--- src/rtl/lc3b_types.sv ---
// Shared LC-3b pipeline types: register numbers and hazard-controller state.
package lc3b_types;

   localparam int unsigned REG_W       = 3;
   localparam int unsigned STALL_CNT_W = 16;

   typedef logic [REG_W-1:0] lc3b_reg;

   typedef enum logic [1:0] {
      HZ_RUN       = 2'd0,
      HZ_DMEM_WAIT = 2'd1,
      HZ_IMEM_WAIT = 2'd2,
      HZ_REDIRECT  = 2'd3
   } lc3b_hz_state;

endpackage

--- src/rtl/hazard_control_if.sv ---
// Pipeline <-> hazard controller signal bundle; slave is the controller side.
interface hazard_control_if;
   import lc3b_types::*;

   logic                   needs_sr1_ID;
   logic                   needs_sr2_ID;
   lc3b_reg                sr1_ID;
   lc3b_reg                sr2_ID;
   logic                   memread_EX;
   logic                   regwrite_EX;
   lc3b_reg                destreg_EX;
   logic                   imem_busy;
   logic                   dmem_busy;
   logic                   redirect_MEM;

   logic                   load_pc;
   logic                   load_IF_ID;
   logic                   load_ID_EX;
   logic                   load_EX_MEM;
   logic                   load_MEM_WB;
   logic                   bubble_ID_EX;
   logic                   flush_IF_ID;
   logic                   redirect_pc;
   lc3b_hz_state           hz_state;
   logic [STALL_CNT_W-1:0] stall_count;

   modport master (
      output needs_sr1_ID, needs_sr2_ID, sr1_ID, sr2_ID,
             memread_EX, regwrite_EX, destreg_EX,
             imem_busy, dmem_busy, redirect_MEM,
      input  load_pc, load_IF_ID, load_ID_EX, load_EX_MEM, load_MEM_WB,
             bubble_ID_EX, flush_IF_ID, redirect_pc, hz_state, stall_count
   );

   modport slave (
      input  needs_sr1_ID, needs_sr2_ID, sr1_ID, sr2_ID,
             memread_EX, regwrite_EX, destreg_EX,
             imem_busy, dmem_busy, redirect_MEM,
      output load_pc, load_IF_ID, load_ID_EX, load_EX_MEM, load_MEM_WB,
             bubble_ID_EX, flush_IF_ID, redirect_pc, hz_state, stall_count
   );

endinterface

--- src/rtl/load_use_detect.sv ---
// Flags an ID-stage source read of a register a load in EX is about to write.
module load_use_detect
   import lc3b_types::*;
(
   input  logic    needs_sr1,
   input  logic    needs_sr2,
   input  lc3b_reg sr1,
   input  lc3b_reg sr2,
   input  logic    memread,
   input  logic    regwrite,
   input  lc3b_reg destreg,
   output logic    load_use_c
);

   logic sr1_hit_c;
   logic sr2_hit_c;

   always_comb begin
      sr1_hit_c  = needs_sr1 & (sr1 == destreg);
      sr2_hit_c  = needs_sr2 & (sr2 == destreg);
      load_use_c = memread & regwrite & (sr1_hit_c | sr2_hit_c);
   end

endmodule

--- src/rtl/hazard_control.sv ---
// Pipeline hazard controller: stall/bubble/flush/redirect sequencing and stall counter.
module hazard_control
   import lc3b_types::*;
(
   input  logic              clk,
   input  logic              reset_n,
   hazard_control_if.slave   hz
);

   lc3b_hz_state           state_q, state_d;
   logic                   pending_q, pending_d;
   logic [STALL_CNT_W-1:0] stall_count_q, stall_count_d;

   logic                   load_use_c;
   logic                   redirect_go_c;

   load_use_detect u_load_use_detect (
      .needs_sr1  (hz.needs_sr1_ID),
      .needs_sr2  (hz.needs_sr2_ID),
      .sr1        (hz.sr1_ID),
      .sr2        (hz.sr2_ID),
      .memread    (hz.memread_EX),
      .regwrite   (hz.regwrite_EX),
      .destreg    (hz.destreg_EX),
      .load_use_c (load_use_c)
   );

   // A redirect seen while dmem stalls is remembered until the stall clears
   assign redirect_go_c = hz.redirect_MEM | pending_q;

   always_ff @(posedge clk) begin
      if (!reset_n) begin
         state_q       <= HZ_RUN;
         pending_q     <= 1'b0;
         stall_count_q <= '0;
      end else begin
         state_q       <= state_d;
         pending_q     <= pending_d;
         stall_count_q <= stall_count_d;
      end
   end

   always_comb begin
      state_d   = HZ_RUN;
      pending_d = 1'b0;
      if (hz.dmem_busy) begin
         state_d   = HZ_DMEM_WAIT;
         pending_d = pending_q | hz.redirect_MEM;
      end else if (redirect_go_c) begin
         state_d   = HZ_REDIRECT;
      end else if (state_q == HZ_REDIRECT) begin
         state_d   = HZ_RUN;
      end else if (load_use_c) begin
         state_d   = HZ_RUN;
      end else if (hz.imem_busy) begin
         state_d   = HZ_IMEM_WAIT;
      end
   end

   always_comb begin
      hz.load_pc      = 1'b1;
      hz.load_IF_ID   = 1'b1;
      hz.load_ID_EX   = 1'b1;
      hz.load_EX_MEM  = 1'b1;
      hz.load_MEM_WB  = 1'b1;
      hz.bubble_ID_EX = 1'b0;
      hz.flush_IF_ID  = 1'b0;
      hz.redirect_pc  = 1'b0;
      if (!reset_n) begin
         hz.load_pc      = 1'b0;
         hz.load_IF_ID   = 1'b0;
         hz.load_ID_EX   = 1'b0;
         hz.load_EX_MEM  = 1'b0;
         hz.load_MEM_WB  = 1'b0;
         hz.bubble_ID_EX = 1'b1;
         hz.flush_IF_ID  = 1'b1;
      end else if (hz.dmem_busy) begin
         hz.load_pc      = 1'b0;
         hz.load_IF_ID   = 1'b0;
         hz.load_ID_EX   = 1'b0;
         hz.load_EX_MEM  = 1'b0;
         hz.load_MEM_WB  = 1'b0;
      end else if (redirect_go_c) begin
         hz.bubble_ID_EX = 1'b1;
         hz.flush_IF_ID  = 1'b1;
         hz.redirect_pc  = 1'b1;
      end else if (state_q == HZ_REDIRECT) begin
         // Squash the wrong-path fetch that was in flight during the redirect
         hz.flush_IF_ID  = 1'b1;
      end else if (load_use_c || hz.imem_busy) begin
         hz.load_pc      = 1'b0;
         hz.load_IF_ID   = 1'b0;
         hz.bubble_ID_EX = 1'b1;
      end
   end

   always_comb begin
      stall_count_d = stall_count_q;
      if (!hz.load_pc && (stall_count_q != {STALL_CNT_W{1'b1}})) begin
         stall_count_d = stall_count_q + STALL_CNT_W'(1);
      end
   end

   assign hz.hz_state    = state_q;
   assign hz.stall_count = stall_count_q;

endmodule

--- src/flat_wrapper.sv ---
// flat-port wrapper written by rule: the top's interface ports become plain ports
module hazard_control_flat import lc3b_types::*;
  (clk, reset_n, hz_needs_sr1_ID, hz_needs_sr2_ID, hz_sr1_ID, hz_sr2_ID, hz_memread_EX, hz_regwrite_EX, hz_destreg_EX, hz_imem_busy, hz_dmem_busy, hz_redirect_MEM, hz_load_pc, hz_load_IF_ID, hz_load_ID_EX, hz_load_EX_MEM, hz_load_MEM_WB, hz_bubble_ID_EX, hz_flush_IF_ID, hz_redirect_pc, hz_hz_state, hz_stall_count);
  hazard_control_if hz_i ();
  input  logic clk;
  input  logic reset_n;
  input wire logic [$bits(hz_i.needs_sr1_ID)-1:0] hz_needs_sr1_ID;
  input wire logic [$bits(hz_i.needs_sr2_ID)-1:0] hz_needs_sr2_ID;
  input wire logic [$bits(hz_i.sr1_ID)-1:0] hz_sr1_ID;
  input wire logic [$bits(hz_i.sr2_ID)-1:0] hz_sr2_ID;
  input wire logic [$bits(hz_i.memread_EX)-1:0] hz_memread_EX;
  input wire logic [$bits(hz_i.regwrite_EX)-1:0] hz_regwrite_EX;
  input wire logic [$bits(hz_i.destreg_EX)-1:0] hz_destreg_EX;
  input wire logic [$bits(hz_i.imem_busy)-1:0] hz_imem_busy;
  input wire logic [$bits(hz_i.dmem_busy)-1:0] hz_dmem_busy;
  input wire logic [$bits(hz_i.redirect_MEM)-1:0] hz_redirect_MEM;
  output wire logic [$bits(hz_i.load_pc)-1:0] hz_load_pc;
  output wire logic [$bits(hz_i.load_IF_ID)-1:0] hz_load_IF_ID;
  output wire logic [$bits(hz_i.load_ID_EX)-1:0] hz_load_ID_EX;
  output wire logic [$bits(hz_i.load_EX_MEM)-1:0] hz_load_EX_MEM;
  output wire logic [$bits(hz_i.load_MEM_WB)-1:0] hz_load_MEM_WB;
  output wire logic [$bits(hz_i.bubble_ID_EX)-1:0] hz_bubble_ID_EX;
  output wire logic [$bits(hz_i.flush_IF_ID)-1:0] hz_flush_IF_ID;
  output wire logic [$bits(hz_i.redirect_pc)-1:0] hz_redirect_pc;
  output wire logic [$bits(hz_i.hz_state)-1:0] hz_hz_state;
  output wire logic [$bits(hz_i.stall_count)-1:0] hz_stall_count;
  assign hz_i.needs_sr1_ID = hz_needs_sr1_ID;
  assign hz_i.needs_sr2_ID = hz_needs_sr2_ID;
  assign hz_i.sr1_ID = hz_sr1_ID;
  assign hz_i.sr2_ID = hz_sr2_ID;
  assign hz_i.memread_EX = hz_memread_EX;
  assign hz_i.regwrite_EX = hz_regwrite_EX;
  assign hz_i.destreg_EX = hz_destreg_EX;
  assign hz_i.imem_busy = hz_imem_busy;
  assign hz_i.dmem_busy = hz_dmem_busy;
  assign hz_i.redirect_MEM = hz_redirect_MEM;
  assign hz_load_pc = hz_i.load_pc;
  assign hz_load_IF_ID = hz_i.load_IF_ID;
  assign hz_load_ID_EX = hz_i.load_ID_EX;
  assign hz_load_EX_MEM = hz_i.load_EX_MEM;
  assign hz_load_MEM_WB = hz_i.load_MEM_WB;
  assign hz_bubble_ID_EX = hz_i.bubble_ID_EX;
  assign hz_flush_IF_ID = hz_i.flush_IF_ID;
  assign hz_redirect_pc = hz_i.redirect_pc;
  assign hz_hz_state = hz_i.hz_state;
  assign hz_stall_count = hz_i.stall_count;
  hazard_control u_core (.clk(clk), .reset_n(reset_n), .hz(hz_i));
endmodule
--- config.mk ---
export PLATFORM = asap7
export DESIGN_NAME = hazard_control_flat
export DESIGN_NICKNAME = d
export VERILOG_FILES = /design/src/rtl/lc3b_types.sv /design/src/rtl/hazard_control_if.sv /design/src/rtl/load_use_detect.sv /design/src/rtl/hazard_control.sv /design/src/flat_wrapper.sv
export SDC_FILE = /design/constraint.sdc
export NUM_CORES = 1
export LEC_CHECK = 0
export BUFFER_PORTS_ARGS = -buffer_cell BUFx2_ASAP7_75t_R
export CAP_MARGIN = 30
export CORE_UTILIZATION = 43
export CORNER = BC
export CTS_BUF_LIST = BUFx4_ASAP7_75t_R
export CTS_CLUSTER_SIZE = 14
export DETAILED_ROUTE_END_ITERATION = 7
export GPL_TIMING_DRIVEN = 1
export MAX_ROUTING_LAYER = M5
export PLACE_DENSITY_LB_ADDON = 0.25
export SETUP_SLACK_MARGIN = 5.0
export SYNTH_ARGS = -nofsm -noshare
export SYNTH_HDL_FRONTEND = slang
export SYNTH_SLANG_ARGS = --single-unit
export TNS_END_PERCENT = 30
--- constraint.sdc ---
# times in ps, capacitances in fF
create_clock -name clk -period 260 [get_ports clk]
set_clock_uncertainty 20 [all_clocks]
set_input_delay 52 -clock clk [delete_from_list [all_inputs] [get_ports clk]]
set_output_delay 52 -clock clk [all_outputs]
set_load 5 [all_outputs]
==> out/results.ini, run 1 <==
[worst_setup_path]
cp-startpoint = hz_destreg_EX[2]
r2r_end = u_core.hz.stall_count[6]
critical_path_class = in -> out
critPathCaptureType = output port
start_kind = primary input
critical_path_required_ps = 188
critPathMaxFanout = 2
r2r-start = u_core.hz.stall_count[2]
cp.arrival_ps = 180
worstRegToRegCells = 6
reg2reg_slack_ps = 18

[clock_network]
cts.hold.buffers_added = 0
cts_buffers = 3
cts-root-buf = BUFx4
clkTransAtPathRegs_ps = 16
insertion_delay_ps = 38
ctsHtreeMaxLevel = 1
numClockSinks = 19
cts_tree = built
cts_buffer_depth = 2

[final_layout]
area_growth_pct = 34.1
layout.cells.non_filler = 228
fill_cells = 215
drive_gt1_frac = 0.538
post-route-cell-area_um2 = 21.7
antenna_cells = 0
fin_nets = 203

[route]
vias = 1294
wl_m4_um = 31
wl_m2_um = 123
drtAntennaViolNets = 0
dr_wl_m3_um = 159
routed_wl_um = 328
drt-pass1-iter-count = 2
drt_iter0_drc = 8
vias_per_cell = 5.68
routedWlPerCell_um = 1.44
drc = 0

[synth]
yosysTopAreaCell = DFFHQNx1
netlist_top_cells_area = DFFHQNx1, XNOR2x2, OA21x2, INVx1, NOR2x1
synth_area_um2 = 16.2
avgSynthCellArea_um2 = 0.124
synth_nets = 149
ys_seq_area_frac = 0.342
netlist_instances = 131
synth_warnings = 1
ys_ff_latch = 19
synth_top_area_frac = 0.342
yosysUniqueCellTypes = 27

[global_route]
grt_max_degree = 15
grt_pass1_wl_um = 552
track_usage = 0.0820
grt_overflow = 0
grt_pass1_vias = 1339

[placed_design]
gp_congestion = 0.560
dpl.hpwl_um = 269
port-buffer-count = 43
placed_cells = 220
dpl_cell_area_um2 = 20.9

[die]
coreArea_um2 = 36.2
dieHeight_um = 8.14
ios = 44
rows = 22
start_util = 0.447
die_area_um2 = 66.2
fp.dieW_um = 8.14

[sta]
drv_slew = 0
tightest_slew_ps = 51.3
post-route-min-period_ps = 251
hold_violations = 0
max_clock_freq_mhz = 3980
fin_setup_tns_ps = 0
maxSlewHeadroom = 0.840
fin_crit_sh = 0.967
setup_viol = 0
holdWs_ps = 7.94
rsz0062_at_grt = true

[pwr]
power_leakage_nw = 14.4
ir_drop_mv = 3.77
finalPower_uw = 240
power.density_nw_per_um2 = 11100

[min_path]
hold_start = hz_dmem_busy
hold_end = u_core.pending_q
min_path_type = in -> reg
hold_path_depth = 2

[run]
cap_violations = 0

[status]
status = completed

## synth_stat cells
master and n:
AND2x2 6, AND3x1 4, AND4x1 2, AND4x2 1, AND5x1 1, AO21x1 7
AO31x2 1, AOI211x1 2, AOI21x1 2, BUFx2 5, BUFx6f 1, DFFHQNx1 19
INVx1 23, NAND2x1 4, NOR2x1 9, NOR3x1 2, OA211x2 6, OA21x2 12
OA31x2 1, OAI21x1 2, OR2x2 1, OR3x1 7, OR3x4 1, OR4x1 1
OR4x2 1, OR5x1 2, XNOR2x2 8
## cells by family (layout without fill, tap and decap cells)
kind of cell	Yosys count	in the layout	synth area share
DFF	19	19	0.342
and+or+nand+nor	42	42	0.250
xor gates and xnor gates	8	8	0.0792
AOI/OAI and AO/OA	33	33	0.235
buffers and inverters	29	82	0.0936
## stage by stage
| step | setup WS (ps) | util |
|---|---|---|
| 2_1_floorplan | 7.11 | - |
| 3_3_place_gp | 3.08 | 0.576 |
| 3_5_place_dp | 1.21 | 0.576 |
| 4_1_cts | 2.79 | 0.590 |
| 5_1_grt | 4.48 | 0.599 |
| 6_report | 8.50 | 0.599 |
## state kept, by name, summed over array words and instances, names as in the netlist
signal	count
u_core.hz.hz_state	2
u_core.hz.stall_count	16
u_core.pending_q	1
## final cells by class
class                           count  area, µm²  share of cell area
Tap cell                           44       1.28              0.0591
Multi-Input combinational cell     83       9.21               0.424
Clock buffer                        4      0.408              0.0188
Inverter                           23       1.01              0.0463
Timing Repair Buffer               55       4.27               0.197
Sequential cell                    19       5.54               0.255
## critical path, cell delays in order
cell	delay, ps
BUFx3	11
XNOR2x2	24
AND4x1	14
OA21x2	18
OA211x2	22
OR3x1	20
BUFx3	17
## per-layer routing
metal | share of wire | track usage
M4 | 0.095 | 0.0266
M2 | 0.38 | 0.134
M6 | 0 | -
M5 | 0.040 | 0.0221
M7 | 0 | -
M3 | 0.48 | 0.124
## layout by cell type, fill, tap and decap left out, drive strengths merged
cell and count:
BUF 59, INV 23, DFFHQN 19, OA21 12, NOR2 9, XNOR2 8, OR3 8, AO21 7
AND2 6, OA211 6, NAND2 4, AND3 4, AND4 3, OAI21 2, OR5 2, AOI211 2
AOI21 2, NOR3 2, OR4 2, OR2 1, OA31 1, AO31 1, AND5 1
## where the power goes
part	switching, mW	internal (mW)	total [mW]	leakage [nW]
Combinational	0.0276	0.0267	0.0544	11.0
Sequential	0.00148	0.113	0.114	3.11
Clock	0.0348	0.0368	0.0716	0.304
Total	0.0638	0.176	0.240	14.4
## worst max path at each step
| stage | to | slack [ps] | cells after the start |
|---|---|---|---|
| 5_1_grt | hz_load_IF_ID | 4 | 5 |
| 4_1_cts | hz_bubble_ID_EX | 3 | 7 |
| 3_3_place_gp | u_core.hz.stall_count[11] | 3 | 7 |
| 2_1_floorplan | u_core.hz.stall_count[6] | 7 | 7 |
| 6_report | hz_bubble_ID_EX | 9 | 7 |
| 3_5_place_dp | u_core.hz.stall_count[11] | 1 | 7 |
## timing repair
action                     4_1_cts  5_1_grt
setup endpoints to repair        3        3
resized for setup                1        6
hold endpoints to repair         0        0
pin swaps                        1        9
setup buffers                    1        3
Power figures use the tool's default switching activity.
==> run 2: changes to the inputs <==
--- a/config.mk
+++ b/config.mk
@@ -7,9 +7,10 @@
 export LEC_CHECK = 0
 export BUFFER_PORTS_ARGS = -buffer_cell BUFx2_ASAP7_75t_R
 export CAP_MARGIN = 30
-export CORE_UTILIZATION = 43
+export CORE_UTILIZATION = 35
 export CORNER = BC
 export CTS_BUF_LIST = BUFx4_ASAP7_75t_R
+export CTS_CLUSTER_DIAMETER = 20
 export CTS_CLUSTER_SIZE = 14
 export DETAILED_ROUTE_END_ITERATION = 7
 export GPL_TIMING_DRIVEN = 1
==> out/results.ini, run 2 (same netlist as run 1, synthesis figures left out) <==
[route]
drt_iter0_drc = 16
drt-pass1-iter-count = 3
drtAntennaViolNets = 0
routed_wl_um = 328
vias_per_cell = 5.52
drc = 0
vias = 1276
routedWlPerCell_um = 1.42

[placed_design]
port-buffer-count = 43
place_ws_ps = 3.20
gp_congestion = 0.569
placed_cells = 226
dpl_cell_area_um2 = 21.2
dpl.hpwl_um = 274

[die]
ios = 44
rows = 24
coreArea_um2 = 43.7
fp.dieW_um = 8.80
dieHeight_um = 8.80
start_util = 0.370
die_area_um2 = 77.5

[final_layout]
area_growth_pct = 35.5
antenna_cells = 0
largest_reg_flops = 16
fin_nets = 202
drive_gt1_frac = 0.541
fill_cells = 243
layout.cells.non_filler = 231
final_cell_mix = BUFx2, INVx1, DFFHQNx1
post-route-cell-area_um2 = 21.9
final_common_cell = BUFx2

[clock_network]
insertion_delay_ps = 39
cts-root-buf = BUFx4
cts_tree = built
cts_buffer_depth = 2
cts_buffers = 3
numClockSinks = 19
clkTransAtPathRegs_ps = 16
ctsHtreeMaxLevel = 1

[pwr]
power_frac_clock = 0.297
internal_power_uw = 177
power_leakage_nw = 14.6
p_sw_uw = 63.8
pwr-share-seq = 0.475
combPwrFrac = 0.228
ir_drop_mv = 2.37
switching_share = 0.265
power.density_nw_per_um2 = 11000

[status]
status = completed

[sta]
tightest_slew_ps = 51.3
post-route-min-period_ps = 255
rsz0062_at_grt = true
drv_slew = 0
maxSlewHeadroom = 0.840
max_clock_freq_mhz = 3920
hold_violations = 0
fin_crit_sh = 0.982
finalWorstSetupSlack_ps = 4.80
fin_setup_tns_ps = 0
setup_viol = 0

[worst_setup_path]
crit_path_end = hz_bubble_ID_EX
r2r_end = u_core.hz.stall_count[4]
cp-startpoint = hz_destreg_EX[0]
r2r-start = u_core.hz.stall_count[2]
cp.arrival_ps = 183
start_kind = primary input
critPathMaxFanout = 2
critical_path_class = in -> out
critical_path_required_ps = 188
worstRegToRegCells = 6
critPathCaptureType = output port
reg2reg_slack_ps = 19

[min_path]
min_path_type = in -> reg

[global_route]
grt_overflow = 0
grt_pass1_vias = 1285
grt_pass1_wl_um = 540
grt_max_degree = 15
track_usage = 0.0713

[run]
cap_violations = 0

[run 2: area by class of cell]
| class | instances | area [µm²] | area share |
|---|---|---|---|
| Multi-Input combinational cell | 83 | 9.33 | 0.425 |
| Sequential cell | 19 | 5.54 | 0.252 |
| Timing Repair Buffer | 54 | 4.26 | 0.194 |
| Tap cell | 48 | 1.40 | 0.0638 |
| Inverter | 23 | 1.01 | 0.0458 |
| Clock buffer | 4 | 0.408 | 0.0186 |
[run 2: worst min-delay path by stage]
stage | startpoint | endpoint | slack [ps] | cells past startpoint
after floorplan | u_core.hz.stall_count[9] | u_core.hz.stall_count[9] | 19 | 1
after global placement | u_core.hz.stall_count[15] | u_core.hz.stall_count[15] | 23 | 1
after detailed placement | u_core.hz.stall_count[15] | u_core.hz.stall_count[15] | 24 | 1
after CTS | hz_dmem_busy | u_core.pending_q | 7 | 2
after global routing | hz_dmem_busy | u_core.pending_q | 7 | 2
final | hz_dmem_busy | u_core.pending_q | 7 | 2
[run 2: what timing repair did]
item                                    4_1_cts  5_1_grt
setup buffers                                 2        0
resized for setup                             9        0
endpoints found under the setup margin        3        3
hold buffers                                  0        0
cloned                                        0        0
pin swaps                                     3        0
[run 2: metrics by stage]
step                      power [mW]  utilization  hold slack [ps]
after global routing           0.246        0.502             6.56
after floorplan                0.154            -             19.2
after CTS                      0.242        0.502             7.18
after global placement         0.170        0.484             23.0
after detailed placement       0.171        0.484             23.9
final                          0.240        0.502             7.38
[run 2: worst max-delay path, stage by stage]
cell,delay (ps)
BUFx2,13
XNOR2x2,25
AND4x1,14
OA21x2,19
OA211x2,22
OR3x1,21
BUFx3,17
[run 2: metal layers]
metal / wire (µm) / GRT usage / vias to the layer above
M7: 0 / - / -
M6: 0 / - / 0
M5: 18 / 0.0292 / 0
M4: 28 / 0.0220 / 20
M3: 149 / 0.105 / 73
M2: 130 / 0.112 / 640
M1: - / - / 543
[run 2: power groups by stage]
stage / Clock (mW) / Combinational, mW / Sequential (mW)
global placement: 0 / 0.0523 / 0.118
floorplan: 0 / 0.0354 / 0.119
global route: 0.0746 / 0.0570 / 0.114
finish: 0.0713 / 0.0549 / 0.114
detailed placement: 0 / 0.0528 / 0.118
CTS: 0.0724 / 0.0554 / 0.114
==> run 3: changes to the inputs <==
--- a/config.mk
+++ b/config.mk
@@ -5,7 +5,6 @@
 export SDC_FILE = /design/constraint.sdc
 export NUM_CORES = 1
 export LEC_CHECK = 0
-export BUFFER_PORTS_ARGS = -buffer_cell BUFx2_ASAP7_75t_R
 export CAP_MARGIN = 30
 export CORE_UTILIZATION = 35
 export CORNER = BC
@@ -13,6 +12,7 @@
 export CTS_CLUSTER_DIAMETER = 20
 export CTS_CLUSTER_SIZE = 14
 export DETAILED_ROUTE_END_ITERATION = 7
+export DONT_BUFFER_PORTS = 1
 export GPL_TIMING_DRIVEN = 1
 export MAX_ROUTING_LAYER = M5
 export PLACE_DENSITY_LB_ADDON = 0.25
==> out/results.ini, run 3 (same netlist as run 1, synthesis figures left out) <==
[run]
cap_violations = 0

[final_layout]
fill_cells = 228
antenna_cells = 0
final_common_cell = INVx1
largest_reg_flops = 16
layout.area.seq_um2 = 5.54
multi_input_area_um2 = 9.32
post-route-cell-area_um2 = 19.2
drive_gt1_frac = 0.422
final_cell_mix = INVx1, DFFHQNx1, BUFx3
area_growth_pct = 18.5
fin_nets = 166

[route]
vias_per_cell = 6.09
drtAntennaViolNets = 0
drt-pass1-iter-count = 2
drt_iter0_drc = 19
vias = 1187
routed_wl_um = 341
routedWlPerCell_um = 1.75
drc = 0

[worst_setup_path]
start_kind = register
cp_cell_sequence = OR2x2 -> AND3x4 -> OA211x2 -> NOR2x2
slowest_delay_ps = 38
crit_buf_inv = 0
reg2reg_slack_ps = 21
critPathMaxFanout = 4
critPathCaptureType = output port
critical_path_class = reg -> out
crit_slowest_cell = DFFHQNx1
cpLargestDelayFamily = simple AND/OR/NAND/NOR gates
critical_path_required_ps = 188
cp.arrival_ps = 176

[global_route]
grt_max_degree = 13
track_usage = 0.0708
grt_pass1_vias = 1178
grt_overflow = 0
grt_pass1_wl_um = 525

[sta]
fin_crit_sh = 0.954
tightest_slew_ps = 69.0
post-route-min-period_ps = 248
maxSlewHeadroom = 0.784
hold_violations = 0
fin_setup_tns_ps = 0
drv_slew = 0
setup_viol = 0
rsz0062_at_grt = false
max_clock_freq_mhz = 4030

[placed_design]
dpl_cell_area_um2 = 17.9
gp_congestion = 0.585
port-buffer-count = 0
dpl.hpwl_um = 268

[status]
status = completed

[min_path]
min_path_type = in -> reg

[pwr]
power_leakage_nw = 12.6
ir_drop_mv = 2.13
power.density_nw_per_um2 = 11900

[die]
coreArea_um2 = 43.7
ios = 44
die_area_um2 = 77.5
start_util = 0.370
fp.dieW_um = 8.80
rows = 24
dieHeight_um = 8.80

[clock_network]
clkTransAtPathRegs_ps = 16
insertion_delay_ps = 39
ctsHtreeMaxLevel = 1
cts_tree = built
cts_buffers = 3
cts_buffer_depth = 2
numClockSinks = 19
cts-root-buf = BUFx4

## run 3: changes by cell type in the layout (fill, tap and decap cells not counted), sizes merged
| cell | previous run | this run |
|---|---|---|
| BUF | 58 | 22 |
## run 3: area by class of cell
class,instances,share of cell area
clock buffers,4,0.0213
flip-flops and latches,19,0.289
repair buffers,18,0.0797
well taps,48,0.0729
inverters,23,0.0524
multi-input cells,83,0.485
## run 3: final timing paths
kind / startpoint / endpoint / cells past startpoint
setup / recovery: u_core.hz.hz_state[0] / hz_load_pc / 4
hold / removal: reset_n / u_core.hz.stall_count[0] / 2
setup reg to reg: u_core.hz.stall_count[9] / u_core.hz.stall_count[4] / 6
hold reg to reg: u_core.hz.stall_count[9] / u_core.hz.stall_count[9] / 1
## run 3: routing by layer
metal	GRT usage	wire (µm)	part of all wire	vias up
M1	-	-	-	471
M2	0.110	134	0.39	636
M3	0.106	163	0.48	57
M4	0.0247	26	0.076	23
M5	0.0247	17	0.050	0
M6	-	0	0	0
M7	-	0	0	-
## run 3: stage by stage
stage          setup slack [ps]  instances  utilization  hold slack [ps]  total power, mW
2_1_floorplan              7.11        131            -             19.2            0.154
4_1_cts                    5.98        189        0.424             1.73            0.227
6_report                   12.0        195        0.439             2.82            0.229
3_3_place_gp               18.4        182        0.410             21.1            0.157
3_5_place_dp               16.5        182        0.410             21.4            0.157
5_1_grt                    5.26        195        0.439             2.23            0.235
## run 3: what timing repair did
item | CTS | global route
hold buffers | 3 | 0
gates resized for setup | 0 | 1
setup buffers | 0 | 6
endpoints found under the setup margin | 0 | 2
endpoints found under the hold margin | 6 | 0
## run 3: where the power goes
group | internal [mW] | switching [mW]
registers | 0.113 | 0.00152
logic | 0.0193 | 0.0233
clock network | 0.0368 | 0.0351
